==> src/rtl/sle_pkg.sv <==
// Shared definitions for the SLE register pipeline: per-edge operation decode
// and the occupancy-counter width helper.
package sle_pkg;

    typedef enum logic [1:0] {
        OP_FLUSH = 2'd0,
        OP_HOLD  = 2'd1,
        OP_LOAD  = 2'd2,
        OP_SHIFT = 2'd3
    } sle_op_e;

    function automatic int CNT_W(input int depth);
        return $clog2(depth + 1);
    endfunction

    // Flush beats the stall, the stall beats the preset load, shifting is the fallback.
    function automatic sle_op_e decode_op(input logic flush, input logic en, input logic sln);
        if (flush)
            return OP_FLUSH;
        else if (!en)
            return OP_HOLD;
        else if (!sln)
            return OP_LOAD;
        else
            return OP_SHIFT;
    endfunction

endpackage

==> src/rtl/sle_stage.sv <==
// One WIDTH-bit SLE-style stage: data register with preset load, plus a valid
// bit that can be flushed independently of the data.
module sle_stage
    import sle_pkg::*;
#(
    parameter int               WIDTH   = 8,
    parameter logic [WIDTH-1:0] RST_VAL = '0
) (
    input  logic             clk,
    input  logic             rst,
    input  sle_op_e          op,
    input  logic [WIDTH-1:0] d,
    input  logic             in_valid,
    input  logic [WIDTH-1:0] sd,
    output logic [WIDTH-1:0] data_q,
    output logic             valid_q
);

    logic [WIDTH-1:0] data_d;
    logic             valid_d;

    always_comb begin
        data_d  = data_q;
        valid_d = valid_q;
        case (op)
            OP_FLUSH: valid_d = 1'b0;
            OP_LOAD: begin
                data_d  = sd;
                valid_d = 1'b0;
            end
            OP_SHIFT: begin
                data_d  = d;
                valid_d = in_valid;
            end
            default: ;
        endcase
    end

    always_ff @(posedge clk or posedge rst) begin
        if (rst) begin
            data_q  <= RST_VAL;
            valid_q <= 1'b0;
        end else begin
            data_q  <= data_d;
            valid_q <= valid_d;
        end
    end

endmodule

==> src/rtl/sle_pipe.sv <==
// DEPTH-deep stallable, presettable, flushable register chain with per-stage
// valid tracking and a registered occupancy count.
module sle_pipe
    import sle_pkg::*;
#(
    parameter int               WIDTH   = 8,
    parameter int               DEPTH   = 4,
    parameter logic [WIDTH-1:0] RST_VAL = '0
) (
    input  logic                       clk,
    input  logic                       rst,
    input  logic [WIDTH-1:0]           d,
    input  logic                       in_valid,
    input  logic                       en,
    input  logic                       sln,
    input  logic [WIDTH-1:0]           sd,
    input  logic                       flush,
    output logic [WIDTH-1:0]           q,
    output logic                       out_valid,
    output logic [CNT_W(DEPTH)-1:0]    count
);

    localparam int CW = CNT_W(DEPTH);

    sle_op_e                      op;
    logic [DEPTH-1:0][WIDTH-1:0]  stage_data;
    logic [DEPTH-1:0]             stage_valid;
    logic [CW-1:0]                count_q;
    logic [CW-1:0]                count_d;

    assign op = decode_op(flush, en, sln);

    generate
        for (genvar gi = 0; gi < DEPTH; gi++) begin : g_stage
            logic [WIDTH-1:0] prev_data;
            logic             prev_valid;

            if (gi == 0) begin : g_head
                assign prev_data  = d;
                assign prev_valid = in_valid;
            end else begin : g_body
                assign prev_data  = stage_data[gi-1];
                assign prev_valid = stage_valid[gi-1];
            end

            sle_stage #(
                .WIDTH   (WIDTH),
                .RST_VAL (RST_VAL)
            ) u_stage (
                .clk      (clk),
                .rst      (rst),
                .op       (op),
                .d        (prev_data),
                .in_valid (prev_valid),
                .sd       (sd),
                .data_q   (stage_data[gi]),
                .valid_q  (stage_valid[gi])
            );
        end
    endgenerate

    // Counter tracks the valid bits incrementally: one enters, the tail one leaves.
    always_comb begin
        count_d = count_q;
        case (op)
            OP_FLUSH, OP_LOAD: count_d = '0;
            OP_SHIFT: count_d = count_q + CW'(in_valid) - CW'(stage_valid[DEPTH-1]);
            default: ;
        endcase
    end

    always_ff @(posedge clk or posedge rst) begin
        if (rst)
            count_q <= '0;
        else
            count_q <= count_d;
    end

    assign q         = stage_data[DEPTH-1];
    assign out_valid = stage_valid[DEPTH-1];
    assign count     = count_q;

endmodule

==> config.mk <==
export PLATFORM = asap7
export DESIGN_NAME = sle_pipe
export DESIGN_NICKNAME = d
export VERILOG_FILES = /design/src/rtl/sle_pkg.sv /design/src/rtl/sle_stage.sv /design/src/rtl/sle_pipe.sv
export SDC_FILE = /design/constraint.sdc
export NUM_CORES = 1
export LEC_CHECK = 0
export ABC_AREA = 1
export BUFFER_PORTS_ARGS = -buffer_cell BUFx2_ASAP7_75t_R
export CAP_MARGIN = 25
export CELL_PAD_IN_SITES_DETAIL_PLACEMENT = 1
export CELL_PAD_IN_SITES_GLOBAL_PLACEMENT = 2
export CORE_MARGIN = 1
export CORE_UTILIZATION = 44
export CORNER = BC
export DETAILED_ROUTE_END_ITERATION = 6
export PLACE_DENSITY_LB_ADDON = 0.1
export SLEW_MARGIN = 20
export SYNTH_ARGS = -nofsm -noshare
export SYNTH_HDL_FRONTEND = slang
export SYNTH_HIERARCHICAL = 1
export SYNTH_MINIMUM_KEEP_SIZE = 0
export SYNTH_SLANG_ARGS = --single-unit
export TNS_END_PERCENT = 20
==> constraint.sdc <==
# times in ps, capacitances in fF
create_clock -name clk -period 305 [get_ports clk]
set_input_delay 61 -clock clk [delete_from_list [all_inputs] [get_ports clk]]
set_output_delay 61 -clock clk [all_outputs]
set_load 5 [all_outputs]
==> reports/metrics.sh, run 1 <==
DRT_PRE_ANTENNA_ITERS=2
WIRE_LENGTH_OF_THE_FIRST_GLOBAL_ROUTING_PASS_MM=1.06
SYNTHESIS.AREA_SQ_UM=40.2
PRE_CTS_SLACK_PS=79.2
REGISTER_AREA_SQ_UM=14.8
POWER.SWITCHING_FRACTION_PCT=43.9
SEQUENTIALPOWERSHARE_PCT=40.4
WORSTPATHMAXFANOUT=34
CRITPATHMAXSTAGEDELAY_PS=35
FINAL_SETUP_VIOLATING_ENDPOINTS=0
TIGHTESTPINTRANSITION_PS=95.0
FINAL_CRITICAL_PATH_SETUP_SLACK_PS=107
LARGEST_CELLS_BY_AREA_AFTER_SYNTHESIS='DFFASRHQNx1, OAI21x1, NAND2x2, NOR2x1, INVx2'
VIASPERCELL=5.29
BUSIEST_LAYER='M2'
WL_PER_CELL_UM=1.40
POST_ROUTE_CELL_AREA_SQ_UM=45.5
WORSTSETUPPATHTYPE='in -> reg'
SHARE_OF_ASYNC_SETTABLE_OR_ASYNC_RESETTABLE_FLOPS_AFTER_SYNTHESIS_PCT=100
NNETSFINAL=360
WORSTSKEWPAIRLATENCY_PS=40
FINAL_CORE_DENSITY_PCT=50.7
FINALWORSTPATHREQUIREDPERIOD_PS=198
VIAS_IN_THE_FIRST_GLOBAL_ROUTE=2229
TRITONCTS='done'
VDD_DROP_MAX_V=0.00231
FINALNONFILLERCELLS=408
TIMING.CRITICAL_PATH.MAX_DELAY_FAMILY='buffers and inverters'
TOTAL_POWER_mW=0.494
FMAX_MHz=5050
M4_USAGE_PCT=2.20
CRITICAL_PATH.N_BUFFERS_INVERTERS=3
INTERNAL_POWER_mW=0.277
P_LEAK_nW=22.7
CLOCKPOWERSHARE_PCT=19.6
POWER-PER-CELL-AREA_nW_PER_UM2=10900
CTS-BUFFERS-INSERTED=5
INSERTEDDIODECOUNT=0
SWITCHINGPOWER_mW=0.217
WORST-R2R-SETUP-SLACK_PS=112
GLOBAL_ROUTE.USAGE.M3_PCT=11.9
PORT-BUFFER-COUNT=33
POSTROUTEANTENNANETS=0
YOSYSMOSTFREQUENTCELL='OAI21x1'
MAXCAPVIOLATIONS=0
FILLERINSTANCES=608
WORST-ENDPOINT-REQUIRED_PS=331
FINALCLOCKSKEW_PS=3.56
R2R_START='g_stage[3].u_stage/valid_q'
DETAILEDROUTE.FIRSTITERATIONVIOLATIONS=6
SYNTHESIS.YOSYS.WARNINGS=36
SYNTHDOMINANTAREACELLTYPE='DFFASRHQNx1'
GRT.TOTAL_USAGE_PCT=5.99
CLK_PATH_BUF_DEPTH=2
GRT_START_MAX_NET_PINS=35
CLOCK-SINKS=39
CRIT_ARRIVAL_PS=224
IOS=34
DP_HPWL_UM=497
SYN2LAYOUT_AREA_GROWTH_PCT=13.3
POST_SYNTHESIS_SEQUENTIAL_ELEMENT_COUNT=39
CRIT_PATH_END_KIND='register'
COREAREA_SQ_UM=89.8
FP.DIEW_UM=11.6
SETUP-TNS-FINAL_PS=0
CTS.REPAIR_TIMING.SETUP_BUFFER_COUNT=0
REPORT.FINAL.SLEW_VIOL_COUNT=0
DRC_VIOLATIONS=0
SYNTH.YOSYS.SEQ_AREA_SHARE_PCT=36.8
RELSLEWSLACK_PCT=70.3
DPL.CELL_COUNT=400
FP-ROW-COUNT=35
WORST_SETUP_PATH_STARTPOINT='en'
GLOBALROUTEOVERFLOWTOTAL=0
DIE-AREA_SQ_UM=133
TIMING.FINAL.HOLD_VIOLATIONS=0
WL_UM=571
GP_CONGESTION=0.520
UNREPAIRED_SETUP_ENDPOINTS_AFTER_GLOBAL_ROUTING='no'
YS_DOMINANT_REG_CELL='DFFASRHQNx1'
OUTCOME='finished, final reports clean'
SYNTH_COMMON_CELLS='OAI21x1, DFFASRHQNx1, NOR2x1, INVx2, NAND2x2'
POST_ROUTE_CELLS_DRIVE_ABOVE_1_SHARE_PCT=39.6
COMB_POWER_SHARE_PCT=40.0
CTS_REPAIR_RESIZE_COUNT=0
SYN-INSTANCE-COUNT=268
CTS_HOLD_BUF=0
MEAN_POST_SYNTH_CELL_AREA_SQ_UM=0.150
PLACED_AREA_SQ_UM=44.9
CLOCK_TREE.ROOT_CELL='BUFx2'
CLKSLEWWORSTSETUPHOLDPATHS_PS=29
HOLD_PATH.CLASS='in -> async'
CRIT_PATH_CELL_TRACE='BUFx2, NOR2x1, AO21x2, BUFx6f, INVx6, OAI21x1, OAI21x1'
HTREE_NUM_LEVELS=2
FINAL.PERIOD_UTILIZATION_PCT=64.9
POST_SYNTH_CELL_TYPES=18
TIMING.HOLD.WS_PS=23.6
WORST_SETUP_PATH_START_KIND='primary input'
FLOORPLAN.INITIALDENSITY_PCT=44.7
GLOBAL_ROUTE.USAGE.M2_PCT=13.6
CPMAXSTAGEDELAYCELL='AO21x2'
MULTI_INPUT_GATE_AREA_IN_THE_FINAL_LAYOUT_SQ_UM=18.7
DIE_BOUNDARY_HEIGHT_UM=11.6
NUM_VIAS=2157
SYNTH_TOP_AREA_SHARE_PCT=36.8
CRITICAL_PATH.MOST_COMMON_CELL='OAI21x1'
-- flip-flops by register name, summed over array words and instances (netlist names) --
signal	flops
g_stage.u_stage/valid_q	4
count	3
g_stage.u_stage/data_q	32
-- cells by family (layout without fill, tap and decap cells) --
| family | count (synthesis) | in the layout | synth area share (%) |
|---|---|---|---|
| AO/OA/AOI/OAI | 74 | 74 | 21.4 |
| AND/OR/NAND/NOR | 82 | 82 | 23.8 |
| flip-flops | 39 | 39 | 36.8 |
| XOR/XNOR | 2 | 2 | 0.799 |
| other | 5 | 39 | 0.545 |
| buffers and inverters | 65 | 101 | 16.1 |
| adder cells (fa/ha/maj) | 1 | 1 | 0.508 |
-- worst reg2reg max path, delay by kind of cell, from the launching register on --
family                     cells  stage delay [ps]
buffers and inverters          1               19
xor gates and xnor gates       2               62
DFF                            1               44
adders and majority gates      1               18
AOI/OAI and AO/OA              1                8
and+or+nand+nor                2               28
-- layout make-up --
| cell class | count | area share, % |
|---|---|---|
| multi-input combinational | 159 | 41.1 |
| sequential | 39 | 32.5 |
| inverter | 57 | 10.7 |
| timing repair buffer | 36 | 6.25 |
| tap | 70 | 4.49 |
| tie | 39 | 3.75 |
| clock buffer | 6 | 0.961 |
| clock inverter | 2 | 0.320 |
-- power by group through the flow --
stage	Clock [mW]	Sequential, mW	Combinational, mW
final	0.0970	0.200	0.198
after detailed placement	0	0.205	0.200
after CTS	0.0992	0.200	0.200
after global routing	0.104	0.201	0.209
after global placement	0	0.204	0.198
after floorplan	0	0.204	0.175
-- cells in the final DEF (no fill, tap or decap) --
| master | n |
|---|---|
| NAND2x1 | 4 |
| INVx1 | 15 |
| BUFx2 | 39 |
| AO21x2 | 2 |
| NOR2x1 | 34 |
| FAx1 | 1 |
| CKINVDCx16 | 4 |
| AND2x2 | 3 |
| TIEHIx1 | 39 |
| DFFASRHQNx1 | 39 |
| OAI21x1 | 72 |
| INVx2 | 34 |
| INVx3 | 2 |
| NOR2x2 | 9 |
| BUFx6f | 3 |
| INVx6 | 4 |
| NAND2x2 | 32 |
| XOR2x2 | 2 |
-- metal layers --
layer	wire length (um)	up-vias
M6	0	0
M4	30	21
M5	16	0
M2	237	1189
M7	0	-
M3	286	43
M1	-	904
-- worst paths after layout --
kind / endpoint / depth (start not counted)
worst max-delay path: g_stage[3].u_stage/data_q[7] / 7
worst min-delay path: count[0] / 2
worst max register to register: count[2] / 7
worst min register to register: g_stage[3].u_stage/data_q[1] / 3
max in group asynchronous: g_stage[2].u_stage/data_q[4] / 2
min in group clk: g_stage[0].u_stage/data_q[6] / 3
(Power assumes the default switching activity.)
==> run 2: changes to the inputs <==
--- a/config.mk
+++ b/config.mk
@@ -11,7 +11,7 @@
 export CELL_PAD_IN_SITES_DETAIL_PLACEMENT = 1
 export CELL_PAD_IN_SITES_GLOBAL_PLACEMENT = 2
 export CORE_MARGIN = 1
-export CORE_UTILIZATION = 44
+export CORE_UTILIZATION = 41
 export CORNER = BC
 export DETAILED_ROUTE_END_ITERATION = 6
 export PLACE_DENSITY_LB_ADDON = 0.1
==> constraint.sdc (replaced) <==
# times in ps, capacitances in fF
create_clock -name clk -period 195 [get_ports clk]
set_input_delay 39 -clock clk [delete_from_list [all_inputs] [get_ports clk]]
set_output_delay 39 -clock clk [all_outputs]
set_load 5 [all_outputs]
==> run 2 against run 1 <==
  * Combinational power rose by 58%
  * Critical endpoint is now count[2]
  * Critical path depth fell by 1
  * Die area rose by 6.0%
  * Non-clock buffer count rose by 5
  * Clock skew fell by 0.61 ps
  * Sequential cell count did not move
  * Critical path type is now reg -> reg
  * Routed wire length rose by 4.0%
  * Cell count rose by 1.7%
==> reports/metrics.sh, run 2 (synthesis results as in run 1) <==
OUTCOME='finished, final reports clean'  # unchanged
VIASPERCELL=5.33  # was 5.29
WORSTPATHMAXFANOUT=3  # was 34
WIRELENGTH_M2_UM=244  # was 237 um
DIE-AREA_SQ_UM=142  # was 133 sq um
DRC_VIOLATIONS=0  # unchanged
WORST-ENDPOINT-REQUIRED_PS=224  # was 331 ps
DP_HPWL_UM=519  # was 497 um
CTS_HOLD_BUF=0  # unchanged
LEADING_CELL_TYPE_IN_THE_LAYOUT_FILL_AND_TAPS_EXCLUDED='OAI21x1'  # unchanged
TIGHTESTPINTRANSITION_PS=57.5  # was 95.0 ps
CTS_REPAIR_RESIZE_COUNT=0  # unchanged
WL_UM=594  # was 571 um
GLOBALROUTEOVERFLOWTOTAL=0  # unchanged
POSTROUTEANTENNANETS=0  # unchanged
CLKSLEWWORSTSETUPHOLDPATHS_PS=27  # was 29 ps
VIAS_IN_THE_FIRST_GLOBAL_ROUTE=2244  # was 2229
FINAL_SETUP_VIOLATING_ENDPOINTS=0  # unchanged
GP_CONGESTION=0.563  # was 0.520
WORSTSETUPPATHTYPE='reg -> reg'  # was in -> reg
POWER-PER-CELL-AREA_nW_PER_UM2=17400  # was 10900 nW/um^2
FINAL.PERIOD_UTILIZATION_PCT=90.8
P_LEAK_nW=23.4  # was 22.7 nW
NUM_VIAS=2211  # was 2157
FINALWORSTPATHREQUIREDPERIOD_PS=177
WIRE_LENGTH_OF_THE_FIRST_GLOBAL_ROUTING_PASS_MM=1.06  # about the same
FMAX_MHz=5650
RELSLEWSLACK_PCT=82.0  # was 70.3%
WORSTSKEWPAIRLATENCY_PS=38  # was 40 ps
SYN2LAYOUT_AREA_GROWTH_PCT=15.4  # was 13.3%
MOSTFREQUENTLAYOUTCELLS='OAI21x1, BUFx2, DFFASRHQNx1, TIEHIx1'  # unchanged
CRIT_ARRIVAL_PS=206  # was 224 ps
CLOCK-SINKS=39  # unchanged
DRT_PRE_ANTENNA_ITERS=2  # unchanged
SETUP-TNS-FINAL_PS=0  # unchanged
CLK_PATH_BUF_DEPTH=2  # unchanged
GRT_START_MAX_NET_PINS=21  # was 35
WL_PER_CELL_UM=1.43  # was 1.40 um
FP-ROW-COUNT=36  # was 35
CTS.REPAIR_TIMING.SETUP_BUFFER_COUNT=0  # unchanged
DIE_BOUNDARY_HEIGHT_UM=11.9  # was 11.6 um
FP.DIEW_UM=11.9  # was 11.6 um
DR.MAX_LAYER_USED='M5'  # unchanged
LARGEST_REG_FLOPS=32  # unchanged
HOLD_PATH.CLASS='in -> async'  # unchanged
COREAREA_SQ_UM=95.5  # was 89.8 sq um
DR_WL_M4_UM=39  # was 30 um
FINALCLOCKSKEW_PS=2.95  # was 3.56 ps
TIMING.HOLD.WS_PS=1.91  # was 23.6 ps
CLOCK_TREE.ROOT_CELL='BUFx2'  # unchanged
DETAILEDROUTE.FIRSTITERATIONVIOLATIONS=11  # was 6
HTREE_NUM_LEVELS=2  # unchanged
IOS=34  # unchanged
VDD_DROP_MAX_V=0.00453  # was 0.00231 V
WORST_SETUP_PATH_START_KIND='register'  # was primary input
NNETSFINAL=365  # was 360
POST_ROUTE_CELLS_DRIVE_ABOVE_1_SHARE_PCT=40.5  # was 39.6%
PORT-BUFFER-COUNT=33  # unchanged
CTS-BUFFERS-INSERTED=5  # unchanged
CRIT_PATH_END_KIND='register'  # unchanged
UNREPAIRED_SETUP_ENDPOINTS_AFTER_GLOBAL_ROUTING='no'  # unchanged
M3_LAYER_WIRE_LENGTH_IN_THE_ROUTED_DESIGN_UM=293  # was 286 um
REPORT.FINAL.SLEW_VIOL_COUNT=0  # unchanged
REGISTERS.TOP_BY_FF_COUNT='g_stage.u_stage/data_q'  # unchanged
INSERTEDDIODECOUNT=0  # unchanged
TRITONCTS='done'  # unchanged
MAXCAPVIOLATIONS=0  # unchanged
TIMING.FINAL.HOLD_VIOLATIONS=0  # unchanged
FLOORPLAN.INITIALDENSITY_PCT=42.0  # was 44.7%
GRT.TOTAL_USAGE_PCT=5.93  # was 5.99%
## run 2: worst paths after layout
check	start	end	slack, ps	cells past startpoint
max reg2reg	count[0]	count[2]	18	6
max	count[0]	count[2]	18	6
min in group clk	d[2]	g_stage[0].u_stage/data_q[2]	12	3
min reg2reg	g_stage[3].u_stage/data_q[7]	g_stage[3].u_stage/data_q[7]	46	3
min	rst	count[0]	2	2
max in group asynchronous	rst	g_stage[3].u_stage/data_q[2]	165	2
## run 2: where the power goes
group	switching [mW]	total, mW	internal (mW)
sequential	0.0229	0.313	0.290
combinational	0.213	0.312	0.0987
clock	0.0975	0.180	0.0822
total	0.334	0.804	0.471
## run 2: worst max-delay path: stages, from the launching register on
cell         delay, ps
DFFASRHQNx1         53
XOR2x2              32
NOR2x1              11
FAx1                18
XOR2x2              27
AND2x2              16
OAI21x1              8
## run 2: layout make-up
type	count	area [sq um]
multi-input combinational	159	18.7
tie	39	1.71
sequential	39	14.8
tap	72	2.10
clock buffer	8	0.744
inverter	57	4.86
fill	637	49.2
timing repair buffer	41	3.46
## run 2: stage by stage
step                total power [mW]  util (%)  cell area (sq um)  setup slack (ps)  instances
floorplan                      0.593         -               41.6              1.88        302
global placement               0.635      47.7               45.6              21.1        407
detailed placement             0.638      47.7               45.6              19.5        407
CTS                            0.816      48.5               46.3              17.8        415
global route                   0.840      48.5               46.3              11.5        415
finish                         0.804      48.5               46.3              18.0        415
## run 2: metal layers
metal | global-route usage [%] | vias to the layer above
M1 | - | 914
M2 | 13.6 | 1224
M3 | 11.7 | 54
M4 | 2.26 | 19
M5 | 1.50 | 0
M6 | 0 | 0
M7 | 0 | -
==> run 3: changes to the inputs <==
--- a/config.mk
+++ b/config.mk
@@ -9,9 +9,9 @@
 export BUFFER_PORTS_ARGS = -buffer_cell BUFx2_ASAP7_75t_R
 export CAP_MARGIN = 25
 export CELL_PAD_IN_SITES_DETAIL_PLACEMENT = 1
-export CELL_PAD_IN_SITES_GLOBAL_PLACEMENT = 2
+export CELL_PAD_IN_SITES_GLOBAL_PLACEMENT = 1
 export CORE_MARGIN = 1
-export CORE_UTILIZATION = 41
+export CORE_UTILIZATION = 45
 export CORNER = BC
 export DETAILED_ROUTE_END_ITERATION = 6
 export PLACE_DENSITY_LB_ADDON = 0.1
==> run 3 against run 2 <==
  * Core utilization rose by 4.7 points
  * Global-route usage up 0.17 points
  * Sequential power about the same
  * Critical endpoint unchanged
  * Register-to-register slack about the same
  * Routed wire length down 3.5%
  * Critical path depth unchanged
  * Cell count is 1.4% lower
  * Largest power group unchanged
  * Combinational power about the same
==> reports/metrics.sh, run 3 (synthesis results as in run 1) <==
LARGEST_REG_FLOPS=32  # unchanged
TIGHTESTPINTRANSITION_PS=55.8  # was 57.5 ps
MOSTFREQUENTLAYOUTCELLS='OAI21x1, BUFx2, DFFASRHQNx1, TIEHIx1'  # unchanged
DIE-AREA_SQ_UM=131  # was 142 sq um
FMAX_MHz=5610  # was 5650 MHz
DRC_VIOLATIONS=0  # unchanged
REGISTERS.TOP_BY_FF_COUNT='g_stage.u_stage/data_q'  # unchanged
POST_ROUTE_CELLS_DRIVE_ABOVE_1_SHARE_PCT=40.2  # was 40.5%
WL_UM=573  # was 594 um
CRITICAL_PATH.MOST_COMMON_CELL='XOR2x2'  # unchanged
WORST_SETUP_PATH_START_KIND='register'  # unchanged
CPMAXSTAGEDELAYCELL='DFFASRHQNx1'  # unchanged
PORT-BUFFER-COUNT=33  # unchanged
NNETSFINAL=365  # unchanged
P_LEAK_nW=23.1  # was 23.4 nW
DETAILEDROUTE.FIRSTITERATIONVIOLATIONS=18  # was 11
CRIT_PATH_END_KIND='register'  # unchanged
RELSLEWSLACK_PCT=82.6  # was 82.0%
FP.DIEW_UM=11.4  # was 11.9 um
GLOBALROUTEOVERFLOWTOTAL=0  # unchanged
GP_CONGESTION=0.554  # was 0.563
CLOCK_TREE.ROOT_CELL='BUFx2'  # unchanged
GRT_START_MAX_NET_PINS=19  # was 21
TRITONCTS='done'  # unchanged
OUTCOME='finished, final reports clean'  # unchanged
WL_PER_CELL_UM=1.40  # was 1.43 um
INSERTEDDIODECOUNT=0  # unchanged
FINALCLOCKSKEW_PS=2.76  # was 2.95 ps
NUM_VIAS=2158  # was 2211
CTS.REPAIR_TIMING.SETUP_BUFFER_COUNT=0  # unchanged
TIMING.FINAL.HOLD_VIOLATIONS=0  # unchanged
FINAL_SETUP_VIOLATING_ENDPOINTS=0  # unchanged
LEADING_CELL_TYPE_IN_THE_LAYOUT_FILL_AND_TAPS_EXCLUDED='OAI21x1'  # unchanged
WORST-R2R-SETUP-SLACK_PS=17  # was 18 ps
CTS_REPAIR_RESIZE_COUNT=0  # unchanged
VIASPERCELL=5.28  # was 5.33
DP_HPWL_UM=514  # was 519 um
VIAS_IN_THE_FIRST_GLOBAL_ROUTE=2223  # was 2244
REPORT.FINAL.SLEW_VIOL_COUNT=0  # unchanged
CLK_PATH_BUF_DEPTH=2  # unchanged
TIMING.CRITICAL_PATH.MAX_DELAY_FAMILY='XOR/XNOR gates'  # unchanged
TOTAL_POWER_mW=0.759  # was 0.804 mW
DIE_BOUNDARY_HEIGHT_UM=11.4  # was 11.9 um
MAXCAPVIOLATIONS=0  # unchanged
WORST-ENDPOINT-REQUIRED_PS=221  # was 224 ps
FINAL.PERIOD_UTILIZATION_PCT=91.5  # was 90.8%
IOS=34  # unchanged
CRIT_ARRIVAL_PS=204  # was 206 ps
WORSTPATHMAXFANOUT=3  # unchanged
FLOORPLAN.INITIALDENSITY_PCT=46.6  # was 42.0%
CRITICAL_PATH.N_BUFFERS_INVERTERS=0  # unchanged
FINALWORSTPATHREQUIREDPERIOD_PS=178  # was 177 ps
HTREE_NUM_LEVELS=2  # unchanged
POWER-PER-CELL-AREA_nW_PER_UM2=16500  # was 17400 nW/um^2
FILLERINSTANCES=602  # was 637
DPL.CELL_COUNT=403  # was 407
WORSTSKEWPAIRLATENCY_PS=38  # about the same
FINALNONFILLERCELLS=409  # was 415
SETUP-TNS-FINAL_PS=0  # unchanged
HOLD_PATH.CLASS='in -> async'  # unchanged
FP-ROW-COUNT=34  # was 36
CTS_HOLD_BUF=0  # unchanged
COREAREA_SQ_UM=86.3  # was 95.5 sq um
FINAL_CORE_DENSITY_PCT=53.2  # was 48.5%
CLOCK-SINKS=39  # unchanged
CRITPATHMAXSTAGEDELAY_PS=52  # was 53 ps
DRT_PRE_ANTENNA_ITERS=2  # unchanged
CTS-BUFFERS-INSERTED=5  # unchanged
UNREPAIRED_SETUP_ENDPOINTS_AFTER_GLOBAL_ROUTING='no'  # unchanged
GRT.TOTAL_USAGE_PCT=6.10  # was 5.93%
CLKSLEWWORSTSETUPHOLDPATHS_PS=24  # was 27 ps
WIRE_LENGTH_OF_THE_FIRST_GLOBAL_ROUTING_PASS_MM=1.05  # was 1.06 mm
CRIT_PATH_CELL_TRACE='XOR2x2, NOR2x1, FAx1, XOR2x2, AND2x2, OAI21x1'  # unchanged
POST_ROUTE_CELL_AREA_SQ_UM=45.9  # was 46.3 sq um
WORSTSETUPPATHTYPE='reg -> reg'  # unchanged
VDD_DROP_MAX_V=0.00367  # was 0.00453 V
PLACED_AREA_SQ_UM=45.5  # was 45.6 sq um
POSTROUTEANTENNANETS=0  # unchanged
SYN2LAYOUT_AREA_GROWTH_PCT=14.3  # was 15.4%
[run 3: changes by cell type in the layout (fill, tap and decap cells not counted)]
cell / previous run / this run
BUFx12: 1 / 0
BUFx2: 40 / 39
[run 3: report_power, final]
group	internal (mW)	switching, mW
Clock	0.0414	0.0932
Sequential	0.290	0.0231
Combinational	0.0989	0.213
Total	0.430	0.329
[run 3: layout make-up]
class	count	area, sq um	share of cell area (%)
multi-input combinational	159	18.7	40.7
tie	39	1.71	3.72
inverter	57	4.86	10.6
tap	68	1.98	4.32
clock buffer	6	0.437	0.953
timing repair buffer	41	3.46	7.53
sequential	39	14.8	32.2
[run 3: final timing paths]
| check | startpoint | endpoint | depth (start not counted) |
|---|---|---|---|
| min in group clk | d[7] | g_stage[0].u_stage/data_q[7] | 3 |
| max reg2reg | count[0] | count[2] | 6 |
| min reg2reg | g_stage[3].u_stage/data_q[1] | g_stage[3].u_stage/data_q[1] | 3 |
| max in group asynchronous | rst | g_stage[2].u_stage/data_q[7] | 2 |
| max | count[0] | count[2] | 6 |
| min | rst | count[2] | 2 |
[run 3: layer usage]
| metal | vias up | global-route usage [%] | wire length [um] |
|---|---|---|---|
| M1 | 912 | - | - |
| M2 | 1167 | 14.0 | 240 |
| M3 | 59 | 11.7 | 278 |
| M4 | 20 | 1.80 | 32 |
| M5 | 0 | 2.43 | 22 |
| M6 | 0 | 0 | 0 |
| M7 | - | 0 | 0 |
[run 3: stage by stage]
stage | hold WS (ps) | worst slack (ps)
2_1_floorplan | 29.7 | 1.88
3_3_place_gp | 45.7 | 21.4
3_5_place_dp | 46.3 | 19.9
4_1_cts | 3.05 | 16.2
5_1_grt | 2.26 | 12.1
6_report | 5.69 | 16.6
